### config.mk
export PLATFORM = ihp-sg13g2
export DESIGN_NAME = memory_stage
export DESIGN_NICKNAME = d
export VERILOG_FILES = /design/src/rtl/memory_stage.sv
export SDC_FILE = /design/constraint.sdc
export NUM_CORES = 1
export LEC_CHECK = 0
export BUFFER_PORTS_ARGS = -buffer_cell sg13g2_buf_2
export CORE_MARGIN = 20
export CORE_UTILIZATION = 49
export DETAILED_ROUTE_END_ITERATION = 10
export GPL_TIMING_DRIVEN = 0
export PLACE_DENSITY = 0.74
export SLEW_MARGIN = 20
export SYNTH_ARGS = -nofsm -noshare
export SYNTH_HDL_FRONTEND = slang
export SYNTH_SLANG_ARGS = --single-unit
### constraint.sdc
create_clock -name clk -period 1.1 [get_ports clk]
set_input_delay 0.11 -clock clk [delete_from_list [all_inputs] [get_ports clk]]
set_output_delay 0.11 -clock clk [all_outputs]
set_load 0.02 [all_outputs]
### src/rtl/memory_stage.sv
// Memory-access stage: scalar and 8-beat vector load/store over a 32-bit synchronous data-memory port.
// Latency: scalar/non-memory result 1 cycle, vector store 8 cycles, vector load 9 cycles (out_valid is a one-cycle pulse).
// Backpressure: Stall holds execute while a vector transfer is in flight; address range check built with MEM_ADDR_CHECK_EN.
module memory_stage #(
  parameter int DATA_W    = 32,
  parameter int VEC_W     = 256,
  parameter int ADDR_W    = 32,
  parameter int ADDR_STEP = 1,
  parameter int MEM_DEPTH = 1024
) (
  input  logic              clk,
  input  logic              rst,
  input  logic              in_valid,
  input  logic              MemRead,
  input  logic              MemWrite,
  input  logic              VecMem,
  input  logic [ADDR_W-1:0] ALUresult,
  input  logic [DATA_W-1:0] WriteData,
  input  logic [VEC_W-1:0]  VALUresult,
  output logic              Stall,
  output logic [ADDR_W-1:0] mem_addr,
  output logic [DATA_W-1:0] mem_wdata,
  output logic              mem_we,
  output logic              mem_re,
  input  logic [DATA_W-1:0] mem_rdata,
  output logic              out_valid,
  output logic [ADDR_W-1:0] ALUout,
  output logic [DATA_W-1:0] ReadData,
  output logic [VEC_W-1:0]  ReadDataV,
  output logic              mem_fault
);

  localparam int BEATS = VEC_W / DATA_W;
  localparam int BW    = $clog2(BEATS);
  localparam logic [BW-1:0] LAST_BEAT = BW'(BEATS - 1);

  localparam logic [1:0] IDLE       = 2'd0;
  localparam logic [1:0] VSTORE     = 2'd1;
  localparam logic [1:0] VLOAD      = 2'd2;
  localparam logic [1:0] VLOAD_LAST = 2'd3;

  logic [1:0]        state;
  logic [BW-1:0]     beat;
  logic [BW-1:0]     lane_idx;
  logic [ADDR_W-1:0] base;
  logic [ADDR_W-1:0] beat_addr;
  logic [VEC_W-1:0]  vbuf;       // store data during VSTORE, partial load lanes during VLOAD
  logic [ADDR_W:0]   vec_end;
  logic              chk_en;
  logic              acc, is_mem, is_st, range_bad, fault, go_vec;
  logic              we_c, re_c, stall_c;

`ifdef MEM_ADDR_CHECK_EN
  assign chk_en = 1'b1;
`else
  assign chk_en = 1'b0;
`endif

  assign acc       = (state == IDLE) & in_valid;
  assign is_mem    = MemRead | MemWrite;
  assign is_st     = MemWrite;            // read+write together is a store
  assign vec_end   = {1'b0, ALUresult} + (ADDR_W+1)'((BEATS - 1) * ADDR_STEP);
  assign range_bad = VecMem ? (vec_end[ADDR_W] | (vec_end[ADDR_W-1:0] >= ADDR_W'(MEM_DEPTH)))
                            : (ALUresult >= ADDR_W'(MEM_DEPTH));
  assign fault     = chk_en & is_mem & range_bad;
  assign go_vec    = acc & VecMem & is_mem & ~fault;
  assign beat_addr = base + ADDR_W'(beat) * ADDR_W'(ADDR_STEP);
  assign lane_idx  = beat - BW'(1);
  assign ReadData  = mem_rdata;

  // Memory strobes, address/data mux and upstream stall for the current cycle
  always_comb begin
    we_c      = 1'b0;
    re_c      = 1'b0;
    stall_c   = 1'b0;
    mem_addr  = ALUresult;
    mem_wdata = WriteData;
    case (state)
      IDLE: begin
        if (acc & is_mem & ~fault) begin
          we_c      = is_st;
          re_c      = ~is_st;
          mem_wdata = VecMem ? VALUresult[DATA_W-1:0] : WriteData;
          stall_c   = VecMem;
        end
      end
      VSTORE: begin
        we_c      = 1'b1;
        mem_addr  = beat_addr;
        mem_wdata = vbuf[beat*DATA_W +: DATA_W];
        stall_c   = (beat != LAST_BEAT);
      end
      VLOAD: begin
        re_c     = 1'b1;
        mem_addr = beat_addr;
        stall_c  = 1'b1;
      end
      default: ;
    endcase
  end

  // Reset kills strobes and stall immediately, not only at the next edge
  assign mem_we = we_c & rst;
  assign mem_re = re_c & rst;
  assign Stall  = stall_c & rst;

  // Sequencer: accept, vector beat counting, load assembly and result pulse
  always_ff @(posedge clk or negedge rst) begin
    if (!rst) begin
      state     <= IDLE;
      beat      <= '0;
      base      <= '0;
      vbuf      <= '0;
      out_valid <= 1'b0;
      ALUout    <= '0;
      ReadDataV <= '0;
      mem_fault <= 1'b0;
    end else begin
      out_valid <= 1'b0;
      case (state)
        IDLE: begin
          if (acc) begin
            ALUout <= ALUresult;
            if (go_vec) begin
              base <= ALUresult;
              beat <= BW'(1);        // beat 0 goes out this cycle from live inputs
              if (is_st) begin
                vbuf  <= VALUresult;
                state <= VSTORE;
              end else begin
                state <= VLOAD;
              end
            end else begin
              out_valid <= 1'b1;
              mem_fault <= fault;
            end
          end
        end
        VSTORE: begin
          beat <= beat + BW'(1);
          if (beat == LAST_BEAT) begin
            state     <= IDLE;
            out_valid <= 1'b1;
            mem_fault <= 1'b0;
          end
        end
        VLOAD: begin
          // read data lags the strobe by one cycle, so this is the previous beat's lane
          vbuf[lane_idx*DATA_W +: DATA_W] <= mem_rdata;
          beat <= beat + BW'(1);
          if (beat == LAST_BEAT) state <= VLOAD_LAST;
        end
        default: begin
          ReadDataV <= {mem_rdata, vbuf[VEC_W-DATA_W-1:0]};
          out_valid <= 1'b1;
          mem_fault <= 1'b0;
          state     <= IDLE;
        end
      endcase
    end
  end

endmodule
==> results of run 1 <==
-- cell type report --
cell class              instances  area, um^2  area share
multi-input cells            1637       19340      0.2626
clock buffers                  97        4400     0.05975
flip-flops and latches        582       28530      0.3874
tie cells                       1       7.258  0.00009856
repair buffers               1389       16520      0.2243
plain buffers                 304        4242     0.05761
inverters                     108       593.3    0.008057
clock inverters                 1       7.258  0.00009856
-- cells by family (layout without fill, tap and decap cells) --
family | Yosys count | count (layout) | synth area share
xor+xnor | 35 | 35 | 0.009956
other cells | 1 | 1 | 0.0001422
simple gates | 555 | 555 | 0.08935
mux | 286 | 286 | 0.1268
flops | 582 | 582 | 0.5587
buf+inv | 423 | 1899 | 0.07040
compound gates | 761 | 761 | 0.1447
-- placed cells by master (no fill, tap or decap), drive strengths merged, types with 64 or more instances in the layout --
master	synthesis	routed
buf	315	1536
dfrbpq	582	582
o21ai	393	393
nand2	271	271
a22oi	256	256
dlygate4sd3	0	254
mux2	222	222
inv	108	109
a21oi	107	107
nand2b	101	101
mux4	64	64
-- worst min-delay path by stage --
stage,cells after the start,start,end
after floorplan,0,rst,ALUout[0]
after global placement,2,ReadDataV[159],ReadDataV[159]
after detailed placement,2,ReadDataV[66],ReadDataV[66]
after CTS,4,VALUresult[89],vbuf[89]
after global routing,3,VALUresult[28],vbuf[28]
final,4,VALUresult[157],vbuf[157]
-- registers in the layout, indices dropped and copies added, names as in the netlist --
name,flops
out_valid,1
state,2
beat,3
vbuf,256
ReadDataV,256
ALUout,32
base,32
-- critical path, stage by stage (launching register included) --
cell and delay (ns):
sg13g2_dfrbpq_2 0.19, sg13g2_buf_8 0.08, sg13g2_nor4_2 0.17, sg13g2_buf_2 0.13, sg13g2_o21ai_1 0.12, sg13g2_buf_8 0.12, sg13g2_buf_16 0.08, sg13g2_buf_16 0.07
sg13g2_buf_1 0.14, sg13g2_a22oi_1 0.12, sg13g2_o21ai_1 0.09, sg13g2_buf_2 0.13
-- routing by layer --
metal,track usage,vias to the layer above
Metal1,-,12770
Metal2,0.4388,14520
Metal3,0.3110,2179
Metal4,0.02630,92
Metal5,0.001187,-
-- power by group through the flow --
stage | Clock (uW) | Combinational (uW) | Sequential (uW)
4_1_cts | 19300 | 37200 | 45900
6_report | 19600 | 39900 | 46300
2_1_floorplan | 0 | 16100 | 47300
3_5_place_dp | 0 | 32500 | 46000
3_3_place_gp | 0 | 31000 | 46600
5_1_grt | 20100 | 41600 | 46800
-- what timing repair did --
item,CTS,global route
hold buffers,252,2
setup endpoints to repair,846,706
endpoints found under the hold margin,278,2
setup buffers,48,50
pin swaps,58,100
gates resized for setup,428,225
-- per-stage QoR --
step | TNS [ns] | instances
floorplan | -1.766 | 2643
global placement | -3776.60 | 3356
detailed placement | -691.72 | 3686
CTS | -237.10 | 4080
global route | -261.76 | 4119
finish | -218.83 | 4119
==> impl_results.rst, run 1 <==
.. list-table::
   :header-rows: 1

   * - Metric
     - Value
   * - Instance count of the mapped netlist
     - 2643
   * - Grt ovf
     - 0
   * - Diode insertion count for antenna repair
     - 0
   * - TritonCTS buffer count
     - 90
   * - Worst-case clock buffer depth
     - 3
   * - Primary FF master, synth
     - sg13g2_dfrbpq_1
   * - Horizontal die dimension
     - 362.7 um
   * - Sequential fraction of design power
     - 0.438
   * - Reg2Reg Launch Point
     - state[1]
   * - Post-Synthesis Net Count
     - 3001
   * - Net switching share of the total power
     - 0.3063
   * - Total setup violations reported at the end of the flow
     - 708
   * - Ranking of synthesized cells by area
     - sg13g2_dfrbpq_1, sg13g2_mux2_1, sg13g2_o21ai_1
   * - Worst slack, placed
     - -1.568 ns
   * - CTS tree
     - done
   * - Element type at the critical path end
     - output port
   * - Uppermost signal routing layer after detailed routing
     - Metal5
   * - Setup crit end
     - mem_wdata[26]
   * - Crit path arrival time
     - 1.78 ns
   * - Number of port buffers
     - 713
   * - Post-synthesis instance area
     - 51040 um^2
   * - Count of inserted tapcells
     - 0
   * - Final number of max-transition violations
     - 0
   * - Max-slew headroom
     - 0.8472
   * - Sum of routed wire segments on Metal2
     - 89.81 mm
   * - Hold WC Path Type
     - input pin to register
   * - Critical path peak fanout
     - 7
   * - Worst Max-Slew Pin Slew
     - 0.3832 ns
   * - Switch Pwr
     - 32420 uW
   * - Top cell type by total area after synthesis
     - sg13g2_dfrbpq_1
   * - Number of max-fanout violations in the final report
     - 1
   * - Sequential-to-total area share from yosys stat
     - 0.5587
   * - Vertical extent of the die
     - 362.7 um
   * - DR WL Metal3
     - 91.79 mm
   * - Count of maximum capacitance violations
     - 0
   * - PnR worst setup slack
     - -0.7928 ns
   * - Total Power Consumption
     - 105800 uW
   * - YS warnings
     - 1
   * - Total Die Area
     - 131600 um^2
   * - Master cell of the clock root buffer
     - sg13g2_buf_16
   * - Clock slew at the register clock pins of the worst setup and hold paths
     - 0.03 ns
   * - Number of hold violations in the final report
     - 0
   * - Share of the synthesized area in the top cell type
     - 0.5587
   * - Routed wire length on Metal4
     - 20.40 mm
   * - Violated checks
     - max-fanout violations, negative setup slack
   * - Pleak
     - 2.603 uW
   * - Launching instance or port of the critical path
     - state[1]
   * - Clock H-tree levels
     - 4
   * - Power density relative to cell area
     - 1437 nW/um^2
   * - Count of different cell masters after synthesis
     - 34
   * - Final worst-path cycle share
     - 1.721
   * - Area of the placeable core
     - 102400 um^2
   * - Skew-Pair Late Insertion Delay
     - 0.34 ns
   * - Routed wire length
     - 203.3 mm
   * - Number of antenna-violating nets in the routed design
     - 0
   * - Share of total power in the clock network
     - 0.185
   * - Pin count of the biggest net entering global routing
     - 17
   * - Worst Hold Slack
     - 0.04146 ns
   * - Logic gate share of total power
     - 0.377
   * - Vias in the first global route
     - 28050
   * - Fin nets
     - 4471
   * - Synth-to-layout area growth
     - 44.27%
   * - Crit path kind
     - register to output port
   * - Internal reg-to-reg setup slack
     - -0.55 ns
   * - Run status
     - finished with violations
   * - Reg-to-reg endpoint
     - vbuf[72]
   * - Kind of start point of the critical path
     - register
   * - Power Internal
     - 73410 uW
   * - Number of placement rows
     - 84
   * - Setup repair after global routing missed its margin
     - true
   * - Most frequently used cell type in the post-synthesis netlist
     - sg13g2_dfrbpq_1
   * - Wire length of the first global-routing pass
     - 269.3 mm
   * - Number of synthesized register bits
     - 582
   * - First-pass iteration count of the detailed router
     - 5
   * - Starting Density
     - 0.4983
   * - Time the final worst path needs with I/O delays and setup
     - 1.893 ns
   * - Violation count after the first detailed-routing iteration
     - 3096
   * - Number of remaining DRC errors
     - 0
   * - Routed WL per cell
     - 49.35 um
   * - Count of cells along the worst register-to-register path
     - 12
   * - FILL cells
     - 4095
   * - Finished layout cell area
     - 73640 um^2
   * - Vias per cell
     - 7.178
   * - Dpl cell area
     - 60180 um^2
   * - Top cells by instance count after synthesis
     - sg13g2_dfrbpq_1, sg13g2_o21ai_1, sg13g2_nand2_1
   * - Share of the core filled with cells
     - 0.7190
   * - GRT Total Usage
     - 0.1906
   * - Max VDD drop
     - 23.00 mV
   * - Sum of net half-perimeters after detailed placement
     - 157.2 mm
   * - F_max
     - 0.5283 GHz
   * - Ratio of cells with drive above 1 in the final layout
     - 0.3117
   * - Sink Count
     - 582
   * - Data required time at the worst endpoint
     - 0.99 ns
   * - Weighted congestion at the end of routability-driven global placement
     - 0.6382
   * - Worst Clk Skew
     - 0.007905 ns
   * - Initial antenna violation count
     - 1
   * - Average size of a mapped cell
     - 19.31 um^2
   * - Count of boundary I/O pins
     - 747
   * - DR vias
     - 29570
Note: power is estimated with default switching activity, not from simulation.
==> run 2, diff against run 1 <==
CORE_UTILIZATION = 30   (was 49)
PLACE_DENSITY = 0.48   (was 0.74)
==> impl_results.rst, run 2 (same netlist as run 1, synthesis figures left out) <==
.. list-table::
   :header-rows: 1

   * - Metric
     - Value
   * - Run status
     - finished with violations
   * - Violated checks
     - max-fanout violations, negative setup slack
   * - TritonCTS buffer count
     - 90 (unchanged)
   * - Skew-Pair Late Insertion Delay
     - 0.35 ns (about the same)
   * - Sink Count
     - 582 (unchanged)
   * - Hold-critical path depth
     - 3 (-1)
   * - CTS tree
     - done
   * - Master cell of the clock root buffer
     - sg13g2_buf_16
   * - Global routing Metal2 resource utilization
     - 0.3004 (-0.1385)
   * - Number of port buffers
     - 713 (unchanged)
   * - Fin cells
     - 4183 (+1.6%)
   * - Data required time at the worst endpoint
     - 0.99 ns (about the same)
   * - Pin count of the biggest net entering global routing
     - 17 (unchanged)
   * - Most common cell after layout, fill and taps aside
     - sg13g2_buf_2
   * - Synth-to-layout area growth
     - 49.42%
   * - Kind of start point of the critical path
     - register
   * - Vias per cell
     - 6.518 (-9.2%)
   * - Hold path startpoint
     - VALUresult[114]
   * - Vertical extent of the die
     - 452.5 um (+25%)
   * - Initial antenna violation count
     - 4 (+3)
   * - Number of antenna-violating nets in the routed design
     - 0 (unchanged)
   * - GRT Total Usage
     - 0.1323 (-0.05837)
   * - Worst Clk Skew
     - 0.01160 ns (+0.003697 ns)
   * - Power density relative to cell area
     - 1413 nW/um^2 (-1.7%)
   * - Horizontal die dimension
     - 452.5 um (+25%)
   * - Count of inserted tapcells
     - 0 (unchanged)
   * - Max VDD drop
     - 33.08 mV (+44%)
   * - Count of maximum capacitance violations
     - 0 (unchanged)
   * - Ratio of cells with drive above 1 in the final layout
     - 0.3243 (+0.01260)
   * - Clock slew at the register clock pins of the worst setup and hold paths
     - 0.03 ns (about the same)
   * - Most utilized layer in the global route result
     - Metal2
   * - Total setup violations reported at the end of the flow
     - 701 (-0.99%)
   * - Count of cells along the worst register-to-register path
     - 11 (-1)
   * - Global-route Metal3 utilization
     - 0.2286 (-0.08233)
   * - Final number of max-transition violations
     - 0 (unchanged)
   * - Vias in the first global route
     - 28250 (+0.73%)
   * - Largest registers ranked by flip-flop count
     - ReadDataV (256), vbuf (256)
   * - Top library cells by usage in the layout, fill and taps aside
     - sg13g2_buf_2, sg13g2_dfrbpq_1, sg13g2_o21ai_1
   * - Internal reg-to-reg setup slack
     - -0.53 ns (+0.02 ns)
   * - FILL cells
     - 9755 (+140%)
   * - Pleak
     - 6.473 uW (+150%)
   * - First-pass iteration count of the detailed router
     - 5 (unchanged)
   * - Weighted congestion at the end of routability-driven global placement
     - 0.6025 (-5.6%)
   * - Final worst-path cycle share
     - 1.711 (-0.009871)
   * - PnR worst setup slack
     - -0.7819 ns (+0.01086 ns)
   * - Fin nets
     - 4533 (+1.4%)
   * - Count of boundary I/O pins
     - 747 (unchanged)
   * - Min-Delay Endpoint
     - vbuf[114]
   * - Number of remaining DRC errors
     - 0 (unchanged)
   * - Crit path arrival time
     - 1.77 ns (about the same)
   * - Routed WL per cell
     - 52.05 um (+5.5%)
   * - Launching instance or port of the critical path
     - beat[1]
   * - Hold WC Path Type
     - input pin to register
   * - F_max
     - 0.5314 GHz (+0.58%)
   * - Total Die Area
     - 204700 um^2 (+56%)
   * - Dpl cell area
     - 60170 um^2 (about the same)
   * - Wire length of the first global-routing pass
     - 282.4 mm (+4.9%)
   * - DP Cell Count
     - 3685 (-0.027%)
   * - Clock H-tree levels
     - 4 (unchanged)
   * - Worst-case clock buffer depth
     - 3 (unchanged)
   * - Global-route Metal4 utilization
     - 0.004294 (-0.02200)
   * - Total Power Consumption
     - 107800 uW (+1.8%)
   * - Setup repair after global routing missed its margin
     - true
   * - Time the final worst path needs with I/O delays and setup
     - 1.882 ns (-0.01086 ns)
   * - Routed wire length
     - 217.7 mm (+7.1%)
   * - Number of placement rows
     - 108 (+29%)
   * - Reg2Reg Launch Point
     - state[0]
   * - Area of the placeable core
     - 168100 um^2 (+64%)
   * - Grt ovf
     - 0 (unchanged)
   * - Worst Max-Slew Pin Slew
     - 0.4235 ns (+0.04022 ns)
   * - DR vias
     - 27270 (-7.8%)
   * - Setup Total Neg Slack
     - -206.31 ns (+12.53 ns)
   * - Crit path kind
     - register to output port
   * - Share of the core filled with cells
     - 0.4536 (-0.2654)
   * - Finished layout cell area
     - 76260 um^2 (+3.6%)
   * - Number of hold violations in the final report
     - 0 (unchanged)
   * - Max-slew headroom
     - 0.8311 (-0.01604)
   * - Number of max-fanout violations in the final report
     - 3 (+2)
   * - Starting Density
     - 0.3036 (-0.1948)
   * - Critical path peak fanout
     - 7 (unchanged)
   * - Sum of net half-perimeters after detailed placement
     - 177.8 mm (+13%)
   * - Reg-to-reg endpoint
     - vbuf[158]
   * - Element type at the critical path end
     - output port
   * - Violation count after the first detailed-routing iteration
     - 1994 (-36%)
==> run 2: power by group <==
group          switching, uW  internal (uW)
Sequential              4060          42000
Clock                   7130          12800
Combinational          21700          20000
==> run 2: worst max-delay path, stage by stage (launching register included) <==
cell	delay (ns)
sg13g2_dfrbpq_1	0.18
sg13g2_buf_8	0.08
sg13g2_buf_16	0.07
sg13g2_buf_16	0.07
sg13g2_buf_2	0.09
sg13g2_buf_16	0.08
sg13g2_buf_16	0.07
sg13g2_buf_16	0.08
sg13g2_buf_16	0.08
sg13g2_mux4_1	0.22
sg13g2_a21oi_2	0.14
sg13g2_o21ai_1	0.13
sg13g2_buf_2	0.13
==> run 2: how the worst max path moves through the flow <==
| stage | endpoint |
|---|---|
| after floorplan | mem_addr[26] |
| after global placement | ReadDataV[90] |
| after detailed placement | mem_wdata[19] |
| after CTS | mem_wdata[19] |
| after global routing | mem_wdata[24] |
| final | mem_wdata[26] |
==> run 2: routing by layer <==
metal	up-vias	wire length [um]
Metal5	-	1250
Metal4	54	7691
Metal3	778	103700
Metal2	13530	105100
Metal1	12900	-
==> run 2: per-stage QoR <==
| stage | hold WS [ns] | setup WS, ns |
|---|---|---|
| final | 0.06673 | -0.7819 |
| after global placement | 0.2723 | -7.206 |
| after CTS | 0.0001724 | -0.8543 |
| after global routing | 0.008354 | -0.9211 |
| after floorplan | 0.2056 | -0.1438 |
| after detailed placement | 0.2750 | -1.726 |
==> run 2: layout make-up <==
cell class | instances | area, um^2 | area share
antenna | 2 | 10.89 | 0.0001428
buffer | 304 | 4946 | 0.06486
clock buffer | 97 | 4400 | 0.05770
clock inverter | 1 | 7.258 | 0.00009517
inverter | 108 | 591.5 | 0.007756
multi-input combinational | 1637 | 19430 | 0.2548
sequential | 582 | 28530 | 0.3741
tie | 1 | 7.258 | 0.00009517
timing repair buffer | 1451 | 18340 | 0.2405
==> run 2: what timing repair did <==
action | 4_1_cts | 5_1_grt
pin swaps | 135 | 101
setup buffers | 89 | 55
hold buffers | 269 | 2
endpoints found under the hold margin | 293 | 2
gates resized for setup | 600 | 243
endpoints found under the setup margin | 906 | 709
==> run 3, diff against run 2 <==
CORE_ASPECT_RATIO = 0.9   (was not set)
clock period = 1.65 ns   (was 1.1 ns; I/O delays follow)
==> impl_results.rst, run 3 (same netlist as run 1, synthesis figures left out) <==
.. list-table::
   :header-rows: 1

   * - Metric
     - Value
   * - Run status
     - finished with violations
   * - Violated checks
     - max-fanout violations, negative setup slack
   * - CTS tree
     - done
   * - Area of the multi-input gates
     - 19320 um^2 (-0.58%)
   * - Count of boundary I/O pins
     - 747 (unchanged)
   * - Grt ovf
     - 0 (unchanged)
   * - DR vias
     - 26840 (-1.6%)
   * - Crit-path leading delay family
     - buffers and inverters
   * - Hold WC Path Type
     - input pin to register
   * - Fin nets
     - 4429 (-2.3%)
   * - Final worst-path cycle share
     - 1.222
   * - Most common cell on crit path
     - sg13g2_buf_16
   * - F_max
     - 0.4960 GHz
   * - Count of inserted tapcells
     - 0 (unchanged)
   * - Area of the placeable core
     - 167500 um^2 (-0.38%)
   * - Violation count after the first detailed-routing iteration
     - 1898 (-4.8%)
   * - Ratio of cells with drive above 1 in the final layout
     - 0.3228 (-0.001538)
   * - Element type at the critical path end
     - output port
   * - Horizontal die dimension
     - 474.8 um (+4.9%)
   * - Largest registers ranked by flip-flop count
     - ReadDataV (256), vbuf (256)
   * - Number of antenna-violating nets in the routed design
     - 0 (unchanged)
   * - PnR worst setup slack
     - -0.3663 ns (+0.4156 ns)
   * - First-pass iteration count of the detailed router
     - 5 (unchanged)
   * - Synth-to-layout area growth
     - 40.58%
   * - Weighted congestion at the end of routability-driven global placement
     - 0.5923 (-1.7%)
   * - Max-slew headroom
     - 0.8326 (+0.001462)
   * - Worst-case clock buffer depth
     - 3 (unchanged)
   * - Total Die Area
     - 204800 um^2 (about the same)
   * - Number of port buffers
     - 713 (unchanged)
   * - Routed wire length
     - 223.5 mm (+2.6%)
   * - FILL cells
     - 10020 (+2.7%)
   * - Buffers and inverters on the worst path
     - 8 (-1)
   * - Worst Max-Slew Pin Slew
     - 0.4198 ns (-0.003667 ns)
   * - Final number of max-transition violations
     - 0 (unchanged)
   * - Largest incremental delay on the critical path
     - 0.31 ns (+0.09 ns)
   * - Dpl cell area
     - 59920 um^2 (-0.42%)
   * - Clock slew at the register clock pins of the worst setup and hold paths
     - 0.03 ns (about the same)
   * - FF+latch area
     - 28540 um^2 (about the same)
   * - Critical path, cell by cell
     - buf_8, buf_16, buf_16, buf_16, buf_16, buf_16, buf_16, mux4_1, a21oi_2, o21ai_1, buf_2
   * - GRT Total Usage
     - 0.1369 (+0.004634)
   * - TritonCTS buffer count
     - 90 (unchanged)
   * - Finished layout cell area
     - 71750 um^2 (-5.9%)
   * - Clock H-tree levels
     - 4 (unchanged)
   * - Power density relative to cell area
     - 986.6 nW/um^2 (-30%)
   * - Vias in the first global route
     - 27790 (-1.6%)
   * - Most common cell after layout, fill and taps aside
     - sg13g2_buf_2
   * - Time the final worst path needs with I/O delays and setup
     - 2.016 ns
   * - Diode insertion count for antenna repair
     - 0 (-2)
   * - Kind of start point of the critical path
     - register
   * - Wire length of the first global-routing pass
     - 289.6 mm (+2.5%)
   * - Setup repair after global routing missed its margin
     - true
   * - Pin count of the biggest net entering global routing
     - 17 (unchanged)
   * - Number of placement rows
     - 102 (-5.6%)
   * - Sink Count
     - 582 (unchanged)
   * - Crit path arrival time
     - 1.85 ns (+0.08 ns)
   * - Top library cells by usage in the layout, fill and taps aside
     - sg13g2_buf_2, sg13g2_dfrbpq_1, sg13g2_o21ai_1
   * - Master cell of the clock root buffer
     - sg13g2_buf_16
   * - Critical path peak fanout
     - 7 (unchanged)
   * - Worst Clk Skew
     - 0.01232 ns (+0.0007182 ns)
   * - Initial antenna violation count
     - 5 (+1)
   * - Crit path kind
     - register to output port
   * - Vias per cell
     - 6.583 (+1.0%)
   * - Sum of net half-perimeters after detailed placement
     - 183.4 mm (+3.2%)
   * - Max VDD drop
     - 24.39 mV (-26%)
   * - Number of max-fanout violations in the final report
     - 1 (-2)
   * - Vertical extent of the die
     - 431.3 um (-4.7%)
   * - Routed WL per cell
     - 54.82 um (+5.3%)
   * - Slowest cell on the critical path
     - sg13g2_mux4_1
   * - Number of hold violations in the final report
     - 0 (unchanged)
   * - Total Power Consumption
     - 70790 uW (-34%)
   * - Data required time at the worst endpoint
     - 1.48 ns (+0.49 ns)
   * - Total setup violations reported at the end of the flow
     - 64 (-91%)
   * - Count of maximum capacitance violations
     - 0 (unchanged)
   * - Starting Density
     - 0.3047 (+0.001164)
   * - Skew-Pair Late Insertion Delay
     - 0.35 ns (about the same)
   * - Number of remaining DRC errors
     - 0 (unchanged)
   * - Pleak
     - 6.593 uW (+1.9%)
## run 3: changes by cell type in the layout (fill, tap and decap cells not counted), sizes merged
cell and delta:
antennanp -2, buf -16, dlygate4sd3 -88
## run 3: stage by stage
stage	TNS [ns]	util	worst slack, ns	cells	hold WS [ns]
floorplan	0	-	0.2945	2643	0.2606
global placement	-3674.34	0.3434	-6.847	3356	0.2714
detailed placement	-285.35	0.3577	-1.344	3688	0.2765
CTS	-16.25	0.4228	-0.4355	4039	0.0001325
global route	-22.71	0.4284	-0.4847	4077	0.009280
finish	-12.30	0.4284	-0.3663	4077	0.05263
## run 3: worst paths after layout
check	start	end	slack (ns)	cells after the start
worst min-delay path	VALUresult[198]	vbuf[198]	0.05	3
min in group asynchronous	rst	vbuf[238]	0.47	3
worst min register to register	ReadDataV[155]	ReadDataV[155]	0.28	2
worst max-delay path	beat[0]	mem_wdata[20]	-0.37	11
max in group asynchronous	rst	vbuf[123]	0.10	6
worst max register to register	state[1]	vbuf[59]	0.06	13
## run 3: layer usage
| layer | track usage | vias to the layer above | wire [um] |
|---|---|---|---|
| Metal1 | - | 12700 | - |
| Metal4 | 0.004762 | 10 | 7389 |
| Metal2 | 0.3071 | 13420 | 107200 |
| Metal3 | 0.2414 | 713 | 108800 |
| Metal5 | 0 | - | 81 |
## run 3: area by class of cell
cell class,instances,area share
multi-input combinational,1637,0.2692
clock inverter,1,0.0001012
timing repair buffer,1351,0.2128
tie,1,0.0001012
inverter,108,0.008218
buffer,300,0.05052
clock buffer,97,0.06132
sequential,582,0.3977
## run 3: what timing repair did
item	CTS	global route
gates resized for setup	428	164
setup buffers	82	51
pin swaps	97	87
setup endpoints to repair	588	463
hold buffers	183	0
hold endpoints to repair	215	0
## run 3: worst reg2reg max path: stages (launching register included)
cell,delay [ns]
sg13g2_dfrbpq_2,0.19
sg13g2_buf_8,0.08
sg13g2_buf_8,0.07
sg13g2_nand2b_1,0.03
sg13g2_buf_2,0.09
sg13g2_buf_8,0.09
sg13g2_buf_16,0.07
sg13g2_buf_4,0.11
sg13g2_buf_8,0.13
sg13g2_buf_2,0.11
sg13g2_buf_1,0.18
sg13g2_nand2b_1,0.15
sg13g2_o21ai_1,0.07
sg13g2_a22oi_1,0.08
## run 3: power by group
| part | internal, uW | switching (uW) |
|---|---|---|
| clock network | 8540 | 4720 |
| logic | 12500 | 14400 |
| registers | 28000 | 2680 |
| total | 49000 | 21800 |
